File: src/rtl/ch4_noise_gen_if.sv
// Channel 4 noise generator port bundle: decoded NR41-NR44 fields/strobes in,
// sample, active flag and LFSR state out.
interface ch4_noise_gen_if #(
   parameter int unsigned DIV_W = 3
);
   logic             ch4_tick;
   logic             tick_256hz;
   logic             tick_64hz;
   logic             ch4_restart;
   logic             length_wr;
   logic [5:0]       length_data;
   logic             length_en;
   logic [3:0]       env_init;
   logic             env_up;
   logic [2:0]       env_period;
   logic [3:0]       shift_s;
   logic             width7;
   logic [DIV_W-1:0] div_r;
   logic             ch4_active;
   logic [3:0]       ch4_out;
   logic [14:0]      lfsr_q;

   modport master (
      output ch4_tick, tick_256hz, tick_64hz, ch4_restart, length_wr, length_data,
             length_en, env_init, env_up, env_period, shift_s, width7, div_r,
      input  ch4_active, ch4_out, lfsr_q
   );

   modport slave (
      input  ch4_tick, tick_256hz, tick_64hz, ch4_restart, length_wr, length_data,
             length_en, env_init, env_up, env_period, shift_s, width7, div_r,
      output ch4_active, ch4_out, lfsr_q
   );
endinterface

File: src/rtl/ch4_noise_gen.sv
// Channel 4 noise core: frequency divider + shift prescaler, 15/7-bit LFSR,
// volume envelope and length counter feeding the mixer.
module ch4_noise_gen #(
   parameter int unsigned DIV_W = 3,
   parameter int unsigned PRE_W = 14
) (
   input logic            clk,
   input logic            napu_reset,
   ch4_noise_gen_if.slave bus
);

   logic             active_q, active_d;
   logic [14:0]      sr_q, sr_d;
   logic [3:0]       vol_q, vol_d;
   logic [2:0]       env_cnt_q, env_cnt_d;
   logic [6:0]       len_cnt_q, len_cnt_d;
   logic [6:0]       div_cnt_q, div_cnt_d;
   logic [PRE_W-1:0] pre_q, pre_d;

   logic [DIV_W-1:0] div_r;
   logic [6:0]       div_base;
   logic [PRE_W-1:0] pre_inc, pre_mask;
   logic             dac_on, expiry, shift_en, fb;

   assign div_r = bus.div_r;

   always_comb begin
      div_base = (div_r == '0) ? 7'd2 : (7'(div_r) << 2);
      dac_on   = (bus.env_init != 4'd0) || bus.env_up;
      // a count of 0 (post-reset) also expires on the next tick
      expiry   = bus.ch4_tick && (div_cnt_q <= 7'd1);
      pre_inc  = pre_q + PRE_W'(1);
      pre_mask = ~({PRE_W{1'b1}} << bus.shift_s);
      shift_en = expiry && (32'(bus.shift_s) < PRE_W) && ((pre_inc & pre_mask) == '0);
      fb       = sr_q[0] ^ sr_q[1];
   end

   always_comb begin
      active_d  = active_q;
      sr_d      = sr_q;
      vol_d     = vol_q;
      env_cnt_d = env_cnt_q;
      len_cnt_d = len_cnt_q;
      div_cnt_d = div_cnt_q;
      pre_d     = pre_q;
      if (bus.ch4_restart) begin
         active_d  = dac_on;
         sr_d      = 15'h7FFF;
         vol_d     = bus.env_init;
         env_cnt_d = bus.env_period;
         div_cnt_d = div_base;
         pre_d     = '0;
         if (len_cnt_q == 7'd0) len_cnt_d = 7'd64;
      end else begin
         if (expiry) begin
            div_cnt_d = div_base;
            pre_d     = pre_inc;
         end else if (bus.ch4_tick) begin
            div_cnt_d = div_cnt_q - 7'd1;
         end
         if (shift_en) begin
            sr_d = {fb, sr_q[14:1]};
            if (bus.width7) sr_d[6] = fb;
         end
         if (bus.tick_64hz && (bus.env_period != 3'd0)) begin
            if (env_cnt_q <= 3'd1) begin
               env_cnt_d = bus.env_period;
               if (bus.env_up) begin
                  if (vol_q != 4'd15) vol_d = vol_q + 4'd1;
               end else if (vol_q != 4'd0) begin
                  vol_d = vol_q - 4'd1;
               end
            end else begin
               env_cnt_d = env_cnt_q - 3'd1;
            end
         end
         if (bus.tick_256hz && bus.length_en && (len_cnt_q != 7'd0) && !bus.length_wr) begin
            len_cnt_d = len_cnt_q - 7'd1;
            if (len_cnt_q == 7'd1) active_d = 1'b0;
         end
      end
      // a write, even alongside a trigger, loads the fresh length
      if (bus.length_wr) len_cnt_d = 7'd64 - {1'b0, bus.length_data};
      if (!dac_on) active_d = 1'b0;
   end

   always_ff @(posedge clk) begin
      if (!napu_reset) begin
         active_q  <= 1'b0;
         sr_q      <= 15'h7FFF;
         vol_q     <= 4'd0;
         env_cnt_q <= 3'd0;
         len_cnt_q <= 7'd0;
         div_cnt_q <= 7'd0;
         pre_q     <= '0;
      end else begin
         active_q  <= active_d;
         sr_q      <= sr_d;
         vol_q     <= vol_d;
         env_cnt_q <= env_cnt_d;
         len_cnt_q <= len_cnt_d;
         div_cnt_q <= div_cnt_d;
         pre_q     <= pre_d;
      end
   end

   assign bus.ch4_active = active_q;
   assign bus.ch4_out    = (active_q && !sr_q[0]) ? vol_q : 4'd0;
   assign bus.lfsr_q     = sr_q;

endmodule
File: src/flat_wrapper.sv
// flat-port wrapper written by rule: the top's interface ports become plain ports
module ch4_noise_gen_flat 
#(
   parameter int unsigned DIV_W = 3,
   parameter int unsigned PRE_W = 14
)
  (clk, napu_reset, bus_ch4_tick, bus_tick_256hz, bus_tick_64hz, bus_ch4_restart, bus_length_wr, bus_length_data, bus_length_en, bus_env_init, bus_env_up, bus_env_period, bus_shift_s, bus_width7, bus_div_r, bus_ch4_active, bus_ch4_out, bus_lfsr_q);
  ch4_noise_gen_if #(.DIV_W(DIV_W)) bus_i ();
  input logic clk;
  input logic napu_reset;
  input wire logic [$bits(bus_i.ch4_tick)-1:0] bus_ch4_tick;
  input wire logic [$bits(bus_i.tick_256hz)-1:0] bus_tick_256hz;
  input wire logic [$bits(bus_i.tick_64hz)-1:0] bus_tick_64hz;
  input wire logic [$bits(bus_i.ch4_restart)-1:0] bus_ch4_restart;
  input wire logic [$bits(bus_i.length_wr)-1:0] bus_length_wr;
  input wire logic [$bits(bus_i.length_data)-1:0] bus_length_data;
  input wire logic [$bits(bus_i.length_en)-1:0] bus_length_en;
  input wire logic [$bits(bus_i.env_init)-1:0] bus_env_init;
  input wire logic [$bits(bus_i.env_up)-1:0] bus_env_up;
  input wire logic [$bits(bus_i.env_period)-1:0] bus_env_period;
  input wire logic [$bits(bus_i.shift_s)-1:0] bus_shift_s;
  input wire logic [$bits(bus_i.width7)-1:0] bus_width7;
  input wire logic [$bits(bus_i.div_r)-1:0] bus_div_r;
  output wire logic [$bits(bus_i.ch4_active)-1:0] bus_ch4_active;
  output wire logic [$bits(bus_i.ch4_out)-1:0] bus_ch4_out;
  output wire logic [$bits(bus_i.lfsr_q)-1:0] bus_lfsr_q;
  assign bus_i.ch4_tick = bus_ch4_tick;
  assign bus_i.tick_256hz = bus_tick_256hz;
  assign bus_i.tick_64hz = bus_tick_64hz;
  assign bus_i.ch4_restart = bus_ch4_restart;
  assign bus_i.length_wr = bus_length_wr;
  assign bus_i.length_data = bus_length_data;
  assign bus_i.length_en = bus_length_en;
  assign bus_i.env_init = bus_env_init;
  assign bus_i.env_up = bus_env_up;
  assign bus_i.env_period = bus_env_period;
  assign bus_i.shift_s = bus_shift_s;
  assign bus_i.width7 = bus_width7;
  assign bus_i.div_r = bus_div_r;
  assign bus_ch4_active = bus_i.ch4_active;
  assign bus_ch4_out = bus_i.ch4_out;
  assign bus_lfsr_q = bus_i.lfsr_q;
  ch4_noise_gen #(.DIV_W(DIV_W), .PRE_W(PRE_W)) u_core (.clk(clk), .napu_reset(napu_reset), .bus(bus_i));
endmodule
File: config.mk
export PLATFORM = asap7
export DESIGN_NAME = ch4_noise_gen_flat
export DESIGN_NICKNAME = d
export VERILOG_FILES = /design/src/rtl/ch4_noise_gen_if.sv /design/src/rtl/ch4_noise_gen.sv /design/src/flat_wrapper.sv
export SDC_FILE = /design/constraint.sdc
export NUM_CORES = 1
export LEC_CHECK = 0
export BUFFER_PORTS_ARGS = -buffer_cell BUFx4_ASAP7_75t_R
export CORE_AREA = 1.5 1.5 15.4 12.2
export CORNER = TC
export DETAILED_ROUTE_END_ITERATION = 10
export DIE_AREA = 0 0 16.9 13.7
export GPL_ROUTABILITY_DRIVEN = 0
export PLACE_DENSITY = 0.58
export RECOVER_POWER = 25
export SYNTH_ARGS = -nofsm -noshare
export SYNTH_HDL_FRONTEND = slang
export SYNTH_SLANG_ARGS = --single-unit
File: constraint.sdc
# times in ps, capacitances in fF
create_clock -name clk -period 663 [get_ports clk]
set_input_delay 66.3 -clock clk [delete_from_list [all_inputs] [get_ports clk]]
set_output_delay 66.3 -clock clk [all_outputs]
set_load 5 [all_outputs]
==> results of run 1 <==
-- logic make-up after synthesis --
logic type	after synthesis	synth area share
adders and majority gates	1	0.004107
buffers and inverters	60	0.07568
DFF	50	0.2933
and+or+nand+nor	140	0.2631
AOI/OAI and AO/OA	115	0.2925
xor gates and xnor gates	22	0.07128
-- per-stage QoR --
| stage | instance area [um^2] | hold slack, ps |
|---|---|---|
| global route | 55.93 | 32.97 |
| floorplan | 49.70 | 66.97 |
| global placement | 54.70 | 70.26 |
| finish | 55.93 | 37.24 |
| detailed placement | 54.70 | 70.81 |
| CTS | 55.96 | 34.87 |
-- worst max path at each step --
stage / endpoint / slack, ps
2_1_floorplan: u_core.bus.lfsr_q[13]$_SDFFE_PP1P_ / 306
3_3_place_gp: u_core.bus.lfsr_q[14]$_SDFFE_PP1P_ / 208
3_5_place_dp: u_core.bus.lfsr_q[1]$_SDFFE_PP1P_ / 203
4_1_cts: u_core.bus.lfsr_q[10]$_SDFFE_PP1P_ / 206
5_1_grt: u_core.bus.lfsr_q[9]$_SDFFE_PP1P_ / 191
6_report: u_core.bus.lfsr_q[10]$_SDFFE_PP1P_ / 208
-- routing by layer --
metal  vias up  track usage  wire length, um
M2        1845       0.1227              427
M1        1436            -                -
M4          39      0.01782               72
M3         175      0.08860              415
M5           0      0.01380               35
M6           0            0                0
M7           -            0                0
-- worst reg2reg max path: cells and delay by family, from the launching register on --
| kind | cells | stage delay, ps |
|---|---|---|
| simple gates | 4 | 280 |
| flops | 1 | 80 |
| compound gates | 2 | 85 |
-- cells in the final DEF, fill, tap and decap left out, drive strengths merged, types with 4 or more instances in the layout --
master,netlist,final
BUF,26,54
DFFHQN,50,50
INV,34,35
OR3,32,32
OA21,31,31
AND3,24,24
AND2,24,24
AO21,22,22
NAND2,16,16
AO31,15,15
AOI21,13,13
NOR2,12,12
XNOR2,12,12
XOR2,10,10
OAI21,10,10
OA211,8,8
OR4,8,8
OR2,7,7
AND5,5,5
AO32,5,5
OR5,5,5
AND4,4,4
-- power groups by stage --
stage               Clock [W]  Sequential [W]  Combinational, W
floorplan                   0        0.000103         0.0000458
global placement            0        0.000104         0.0000530
detailed placement          0        0.000104         0.0000533
CTS                 0.0000528       0.0000998         0.0000536
global route        0.0000554        0.000100         0.0000562
finish              0.0000518       0.0000999         0.0000533
-- flip-flops by register name (all words and copies together) (netlist names) --
signal                 count
u_core.bus.lfsr_q         15
u_core.pre_q              13
u_core.div_cnt_q           7
u_core.len_cnt_q           7
u_core.vol_q               4
u_core.env_cnt_q           3
u_core.bus.ch4_active      1
-- area by class of cell --
class / count / area [um^2]
Sequential cell: 50 / 14.58
Inverter: 34 / 1.487
Timing Repair Buffer: 49 / 4.972
Tap cell: 78 / 2.274
Fill cell: 682 / 90.21
Multi-Input combinational cell: 278 / 31.36
Clock buffer: 5 / 0.5103
Clock inverter: 3 / 0.7436
==> summary.txt, run 1 <==
Global routing
  – Largest net degree at the start of global routing: 36
  – GRT overflow: 0
  – Vias in the first global route: 3245
  – Tot GR Track Use: 0.04954
  – First-pass GRT wire length: 1554 um

Placement
  – Placed Instances: 489
  – Port-buffer cells: 49
  – HPWL after detailed placement: 710.1 um
  – Post-Place Setup Slack: 202.7 ps

Critical path
  – CP startpoint: u_core.pre_q[0]$_SDFFE_PP0P_
  – CP required: 713 ps
  – Worst Setup End Kind: flip-flop
  – Reg-to-Reg End: u_core.bus.lfsr_q[10]$_SDFFE_PP1P_
  – Critical Path AT: 505 ps
  – CP top delay family: simple AND/OR/NAND/NOR gates
  – Critical path buffer and inverter count: 0
  – Reg-to-reg slack, setup: 208 ps
  – CP Class: flip-flop to flip-flop
  – Highest fanout seen on the critical path: 16
  – Critical path depth in cells: 6
  – Reg2Reg Depth: 6
  – CP max stage cell: AND5x1
  – Slowest stage delay, CP: 88 ps
  – R2r startpoint: u_core.pre_q[0]$_SDFFE_PP0P_
  – Startpoint Class: flip-flop
  – Worst-path cell chain: OR5x1 -> OA221x2 -> OR3x1 -> AND5x1 -> NAND3x2 -> OA21x2

Timing
  – Slew @ Worst Pin: 202.7 ps
  – RSZ-0062 raised after global routing: no
  – Max frequency: 2196 MHz
  – Worst setup margin: 207.7 ps
  – Fin crit share: 0.6867
  – Post-Route Skew: 4.718 ps
  – Post-layout minimum cycle time: 455.3 ps
  – Setup violators final: 0
  – Final hold vios: 0
  – Setup TNS: 0 ps
  – Final Max Slew Viols: 0
  – Worst rel slew slack: 0.3667

Power
  – Sequential Power Share: 0.487
  – Comb power frac: 0.260
  – Switching power: 0.00006595 W
  – Sw Share: 0.3216
  – Clock power share: 0.253
  – Leakage: 50.81 nW
  – Total power per unit cell area: 3666 mW/mm^2
  – Max IR drop VDD: 1172 uV
  – Pwr Total: 0.0002051 W
  – Int Power: 0.0001391 W

Flow run
  – Max-Cap Viols: 0

Detailed routing
  – Final wirelength: 950 um
  – Vias per cell: 7.032
  – Antenna Nets Post-Route: 0
  – First drt pass iteration count: 4
  – WL/cell: 1.911 um
  – DR vias: 3495
  – DRT iter0 DRCs: 100
  – DRC viols: 0

Floorplan
  – Core Area: 146.1 um^2
  – Boundary pin count: 50
  – Die H: 13.70 um
  – Initial Util: 0.3401
  – Std-Cell Rows: 39
  – Die area: 231.5 um^2
  – Die width: 16.90 um

Logic synthesis
  – Mean post-synth cell area: 0.1281 um^2
  – Dominant cell type by area after synthesis: DFFHQNx1
  – Largest cells by area after synthesis: DFFHQNx1 (29%), AO31x2 (7.0%), OA21x2 (6.4%)
  – Async S/R FF share, synth: 0
  – Ys Warns: 1
  – Register area share after synthesis: 0.2933
  – Syn Nets: 419
  – Share of the synthesized area in the top cell type: 0.2933
  – Synthesized instance count: 388
  – Most frequent cell after synthesis: DFFHQNx1
  – Most frequent cells after synthesis: DFFHQNx1 (50), INVx1 (34), OR3x1 (32)
  – Library cells used by synthesis: 38
  – Area of the mapped netlist: 49.70 um^2
  – Top FF cell, synth: DFFHQNx1
  – Yosys reg bits: 50

Final layout
  – Share of cells above drive strength 1: 0.4010
  – Final net count: 449
  – Antenna diode count: 0
  – Area growth syn-to-layout: 12.53%
  – Fin cells: 497
  – Core Util, Final: 0.3827

Clocking
  – Clk root buf: BUFx4
  – Clock tree buffer depth: 2
  – CTS Buf Count: 5
  – Clk pin slew, worst setup/hold paths: 32 ps
  – H-tree depth: 2
  – CTS tree: built
  – Clock latency on the worst-skew pair: 62 ps
  – Clock sink count: 50
  – CTS Hold Bufs: 0
  – Setup repair bufs after CTS: 0
  – Post-CTS sizing: 0

Worst hold path
  – Hold path depth: 2
  – Min-Delay Endpoint: u_core.env_cnt_q[2]$_SDFFE_PN0P_
  – Hold Path Class: primary input to flip-flop
  – Hold wc startpoint: bus_env_period[2]

Run status
  – Status: finished clean
No activity file was read; power rests on OpenSTA's default activity.
==> inputs of run 2 (changes only) <==
Clock period 663 ps to 425 ps, I/O delays scaled along.
==> run 2 against run 1 <==
Effect of this change:
- hold slack got worse by 24 ps
- global-route usage fell by 0.054 points
- clock skew fell by 0.16 ps
- critical endpoint is now u_core.bus.lfsr_q[11]$_SDFFE_PP1P_
- largest cell class unchanged
- largest power group unchanged
==> summary.txt, run 2 (synthesized netlist as in run 1, its figures left out) <==
Run status
  – Status: finished clean

Critical path
  – Reg-to-reg slack, setup: 20 ps
  – Startpoint Class: flip-flop
  – Worst Setup End Kind: flip-flop
  – Reg2Reg Depth: 6
  – CP max stage cell: DFFHQNx1
  – Critical Path AT: 455 ps
  – R2r startpoint: u_core.pre_q[0]$_SDFFE_PP0P_
  – Slowest stage delay, CP: 78 ps
  – CP Class: flip-flop to flip-flop
  – Worst-path cell chain: OR5x1 -> OR5x2 -> XNOR2x1 -> OA222x2 -> NAND3x2 -> OA21x2
  – Highest fanout seen on the critical path: 16
  – CP required: 475 ps
  – Reg-to-Reg End: u_core.bus.lfsr_q[11]$_SDFFE_PP1P_

Worst hold path
  – Min-Delay Endpoint: u_core.env_cnt_q[2]$_SDFFE_PN0P_
  – Hold path depth: 2
  – Hold wc startpoint: bus_env_period[2]
  – Hold Path Class: primary input to flip-flop

Timing
  – Final hold vios: 0
  – Setup violators final: 0
  – Fin crit share: 0.9523
  – Worst hold slack: 13.31 ps
  – Worst rel slew slack: 0.5349
  – Max frequency: 2471 MHz
  – Final Max Slew Viols: 0
  – Setup TNS: 0 ps
  – Worst setup margin: 20.29 ps
  – Post-Route Skew: 4.557 ps
  – Post-layout minimum cycle time: 404.7 ps
  – RSZ-0062 raised after global routing: no
  – Slew @ Worst Pin: 148.8 ps

Floorplan
  – Initial Util: 0.3401
  – Std-Cell Rows: 39
  – Die area: 231.5 um^2
  – Die width: 16.90 um
  – Boundary pin count: 50
  – Core Area: 146.1 um^2
  – Die H: 13.70 um

Clocking
  – Clock sink count: 50
  – Post-CTS sizing: 0
  – CTS Hold Bufs: 0
  – CTS Buf Count: 5
  – Clock latency on the worst-skew pair: 61 ps
  – CTS tree: built
  – Clk root buf: BUFx4
  – Clock tree buffer depth: 2
  – Setup repair bufs after CTS: 0
  – Clk pin slew, worst setup/hold paths: 31 ps
  – H-tree depth: 2

Final layout
  – Antenna diode count: 0
  – Max reg flops: 15
  – Most common cell after layout, fill and taps aside: BUFx4
  – Share of cells above drive strength 1: 0.4080
  – Final net count: 454
  – Highest-count cells in the layout ignoring fill and taps: BUFx4 (53), DFFHQNx1 (50), INVx1 (34)
  – Area growth syn-to-layout: 13.23%
  – Core Util, Final: 0.3851

Placement
  – Port-buffer cells: 49
  – HPWL after detailed placement: 705 um
  – Post-Place Setup Slack: 20.64 ps

Global routing
  – First-pass GRT wire length: 1544 um
  – Vias in the first global route: 3201
  – GRT overflow: 0
  – Tot GR Track Use: 0.04900
  – Largest net degree at the start of global routing: 36

Power
  – Max IR drop VDD: 1680 uV
  – Total power per unit cell area: 6006 mW/mm^2
  – Leakage: 52.36 nW
  – Pwr Total: 0.0003380 W

Detailed routing
  – DRC viols: 0
  – First drt pass iteration count: 2
  – M4 wire len: 66 um
  – Vias per cell: 7.022
  – M2 WL: 432 um
  – Antenna Nets Post-Route: 0
  – WL/cell: 1.859 um
  – DRT iter0 DRCs: 89
  – Final wirelength: 933 um
  – DR vias: 3525
  – M3 wire length: 405 um

Flow run
  – Max-Cap Viols: 0
==> run 2: stage by stage <==
step,instances,instance area [um^2]
2_1_floorplan,388,49.70
3_3_place_gp,494,55.14
3_5_place_dp,494,55.14
4_1_cts,502,56.31
5_1_grt,502,56.28
6_report,502,56.28
==> run 2: area by class of cell <==
class                      count  area, um^2
timing repair buffer          54       5.409
clock inverter                 2      0.2187
tap                           78       2.274
inverter                      34       1.487
fill                         718       89.86
multi-input combinational    278       31.36
sequential                    50       14.58
clock buffer                   6      0.9477
==> run 2: worst max path at each step <==
stage                                          to                    startpoint  cells past startpoint  slack (ps)
2_1_floorplan  u_core.bus.lfsr_q[13]$_SDFFE_PP1P_  u_core.pre_q[2]$_SDFFE_PP0P_                      9          68
3_3_place_gp   u_core.bus.lfsr_q[10]$_SDFFE_PP1P_  u_core.pre_q[0]$_SDFFE_PP0P_                      6          22
3_5_place_dp    u_core.bus.lfsr_q[5]$_SDFFE_PP1P_  u_core.pre_q[0]$_SDFFE_PP0P_                      6          21
4_1_cts        u_core.bus.lfsr_q[10]$_SDFFE_PP1P_  u_core.pre_q[0]$_SDFFE_PP0P_                      6          21
5_1_grt        u_core.bus.lfsr_q[11]$_SDFFE_PP1P_  u_core.pre_q[0]$_SDFFE_PP0P_                      7           9
6_report       u_core.bus.lfsr_q[11]$_SDFFE_PP1P_  u_core.pre_q[0]$_SDFFE_PP0P_                      6          20
==> run 2: per-layer routing <==
| metal | up-vias | share of wire | GRT usage |
|---|---|---|---|
| M7 | - | 0 | 0 |
| M6 | 0 | 0 | 0 |
| M5 | 0 | 0.031 | 0.01259 |
| M4 | 36 | 0.071 | 0.01646 |
| M3 | 145 | 0.43 | 0.08527 |
| M2 | 1898 | 0.46 | 0.1261 |
| M1 | 1446 | - | - |
==> run 2: critical path: cells and delay by family (launching register included) <==
| kind | cells | cell delay (ps) |
|---|---|---|
| compound gates | 2 | 102 |
| xor+xnor | 1 | 27 |
| flops | 1 | 78 |
| simple gates | 3 | 181 |
==> run 2: power breakdown <==
| group | internal, W | total, W | switching, W |
|---|---|---|---|
| logic | 0.0000432 | 0.0000836 | 0.0000404 |
| registers | 0.000148 | 0.000156 | 0.00000813 |
| clock network | 0.0000480 | 0.0000986 | 0.0000506 |
| total | 0.000239 | 0.000338 | 0.0000991 |
==> inputs of run 3 (changes only) <==
Settings changed: PLACE_DENSITY 0.58 to 0.6.
Clock period 425 ps to 340 ps, I/O delays scaled along.
==> run 3 against run 2 <==
Effect of this change:
- critical endpoint is now u_core.bus.lfsr_q[12]$_SDFFE_PP1P_
- wire length increased by 5.8%
- register-to-register slack got worse by 20 ps
- sequential power rose by 24%
==> summary.txt, run 3 (synthesized netlist as in run 1, its figures left out) <==
Run status
  – Status: finished clean

Timing
  – Worst rel slew slack: 0.5508
  – Max frequency: 2942 MHz
  – RSZ-0062 raised after global routing: yes
  – Slew @ Worst Pin: 143.7 ps
  – Post-layout minimum cycle time: 340.0 ps
  – Worst hold slack: 5.652 ps
  – Fin crit share: 0.9999
  – Setup violators final: 0
  – Final hold vios: 0
  – Post-Route Skew: 4.662 ps
  – Final Max Slew Viols: 0

Detailed routing
  – M4 wire len: 74 um
  – Antenna Nets Post-Route: 0
  – Vias per cell: 6.979
  – DR vias: 3685
  – WL/cell: 1.869 um
  – M2 WL: 448 um
  – DRT iter0 DRCs: 98
  – DRC viols: 0
  – Final wirelength: 987 um
  – DR top layer: M5
  – First drt pass iteration count: 4
  – M3 wire length: 433 um

Critical path
  – CP top delay family: simple AND/OR/NAND/NOR gates
  – Highest fanout seen on the critical path: 8
  – Critical path buffer and inverter count: 2
  – Slowest stage delay, CP: 63 ps
  – CP Class: flip-flop to flip-flop
  – Reg-to-reg slack, setup: 0.04 ps
  – CP max stage cell: OR5x1
  – Worst Setup End Kind: flip-flop
  – Reg-to-Reg End: u_core.bus.lfsr_q[12]$_SDFFE_PP1P_
  – Reg2Reg Depth: 8
  – Startpoint Class: flip-flop
  – Worst-path cell chain: OR5x1 -> BUFx3 -> OR3x1 -> XNOR2x2 -> OA222x2 -> BUFx6f -> AO31x2 -> OA21x2
  – Critical Path AT: 390 ps
  – Critical path depth in cells: 8
  – CP required: 390 ps
  – R2r startpoint: u_core.pre_q[3]$_SDFFE_PP0P_

Floorplan
  – Die width: 16.90 um
  – Die H: 13.70 um
  – Std-Cell Rows: 39
  – Die area: 231.5 um^2
  – Boundary pin count: 50
  – Core Area: 146.1 um^2
  – Initial Util: 0.3401

Clocking
  – Clk root buf: BUFx4
  – CTS Buf Count: 5
  – Clock sink count: 50
  – CTS Hold Bufs: 0
  – Clock tree buffer depth: 2
  – Clock latency on the worst-skew pair: 61 ps
  – Clk pin slew, worst setup/hold paths: 31 ps
  – H-tree depth: 2
  – CTS tree: built

Power
  – Max IR drop VDD: 2174 uV
  – Comb power frac: 0.253
  – Leakage: 58.58 nW
  – Total power per unit cell area: 7204 mW/mm^2
  – Sw Share: 0.2965
  – Clock power share: 0.293
  – Int Power: 0.0003001 W
  – Sequential Power Share: 0.454
  – Pwr Total: 0.0004266 W
  – Switching power: 0.0001265 W

Final layout
  – Final instance area: 59.22 um^2
  – Area growth syn-to-layout: 19.16%
  – Most common cell after layout, fill and taps aside: BUFx4
  – Share of cells above drive strength 1: 0.4444
  – Highest-count cells in the layout ignoring fill and taps: BUFx4 (54), DFFHQNx1 (50), INVx1 (34)
  – Antenna diode count: 0
  – Final net count: 480
  – Layout fillers: 717
  – Max reg flops: 15

Global routing
  – GRT overflow: 0
  – Vias in the first global route: 3415
  – Tot GR Track Use: 0.05129
  – Largest net degree at the start of global routing: 23
  – First-pass GRT wire length: 1605 um

Worst hold path
  – Hold Path Class: primary input to flip-flop
  – Hold path depth: 2
  – Min-Delay Endpoint: u_core.env_cnt_q[2]$_SDFFE_PN0P_
  – Hold wc startpoint: bus_env_period[2]

Placement
  – Port-buffer cells: 49
  – HPWL after detailed placement: 744.6 um
  – Area post-placement: 57.07 um^2

Flow run
  – Max-Cap Viols: 0
-- run 3: cell types whose count changed in the layout (fill, tap and decap cells not counted), sizes merged --
cell / previous run / this run
BUF: 60 / 85
NAND3: 1 / 2
-- run 3: final cells by class --
type,count,area (um^2),area share
Timing Repair Buffer,79,7.888,0.1332
Sequential cell,50,14.58,0.2462
Clock buffer,6,0.9477,0.01600
Clock inverter,2,0.2187,0.003693
Inverter,34,1.487,0.02511
Multi-Input combinational cell,279,31.83,0.5374
Tap cell,78,2.274,0.03840
-- run 3: metal layers --
metal / GRT usage / vias to the layer above
M1: - / 1499
M2: 0.1297 / 1997
M3: 0.09142 / 151
M4: 0.01731 / 38
M5: 0.01294 / 0
M6: 0 / 0
M7: 0 / -
-- run 3: power groups by stage --
stage          Sequential (W)  Combinational, W  Clock (W)
2_1_floorplan        0.000200         0.0000893          0
3_3_place_gp         0.000201          0.000107          0
3_5_place_dp         0.000201          0.000108          0
4_1_cts              0.000193          0.000109   0.000127
5_1_grt              0.000194          0.000114   0.000131
6_report             0.000194          0.000108   0.000125
-- run 3: worst max-delay path by stage --
stage | end | start
2_1_floorplan | u_core.bus.lfsr_q[4]$_SDFFE_PP1P_ | u_core.pre_q[0]$_SDFFE_PP0P_
3_3_place_gp | u_core.bus.lfsr_q[11]$_SDFFE_PP1P_ | u_core.pre_q[4]$_SDFFE_PP0P_
3_5_place_dp | u_core.bus.lfsr_q[2]$_SDFFE_PP1P_ | u_core.pre_q[4]$_SDFFE_PP0P_
4_1_cts | u_core.bus.lfsr_q[3]$_SDFFE_PP1P_ | u_core.pre_q[2]$_SDFFE_PP0P_
5_1_grt | u_core.bus.lfsr_q[12]$_SDFFE_PP1P_ | u_core.pre_q[4]$_SDFFE_PP0P_
6_report | u_core.bus.lfsr_q[12]$_SDFFE_PP1P_ | u_core.pre_q[3]$_SDFFE_PP0P_
-- run 3: through the flow --
| step | util | worst slack, ps | cells | TNS [ps] |
|---|---|---|---|---|
| floorplan | - | -16.12 | 388 | -161.2 |
| global placement | 0.3905 | -0.5451 | 514 | -3.918 |
| detailed placement | 0.3905 | -7.487 | 514 | -97.01 |
| CTS | 0.4049 | 0.5267 | 527 | 0 |
| global route | 0.4053 | -8.330 | 528 | -105.4 |
| finish | 0.4053 | 0.04202 | 528 | 0 |
-- run 3: repair_timing --
action | CTS | global route
gates cloned | 1 | 0
setup endpoints to repair | 15 | 16
setup buffers | 4 | 1
pin swaps | 4 | 5
hold endpoints to repair | 0 | 0
gates resized for setup | 3 | 0
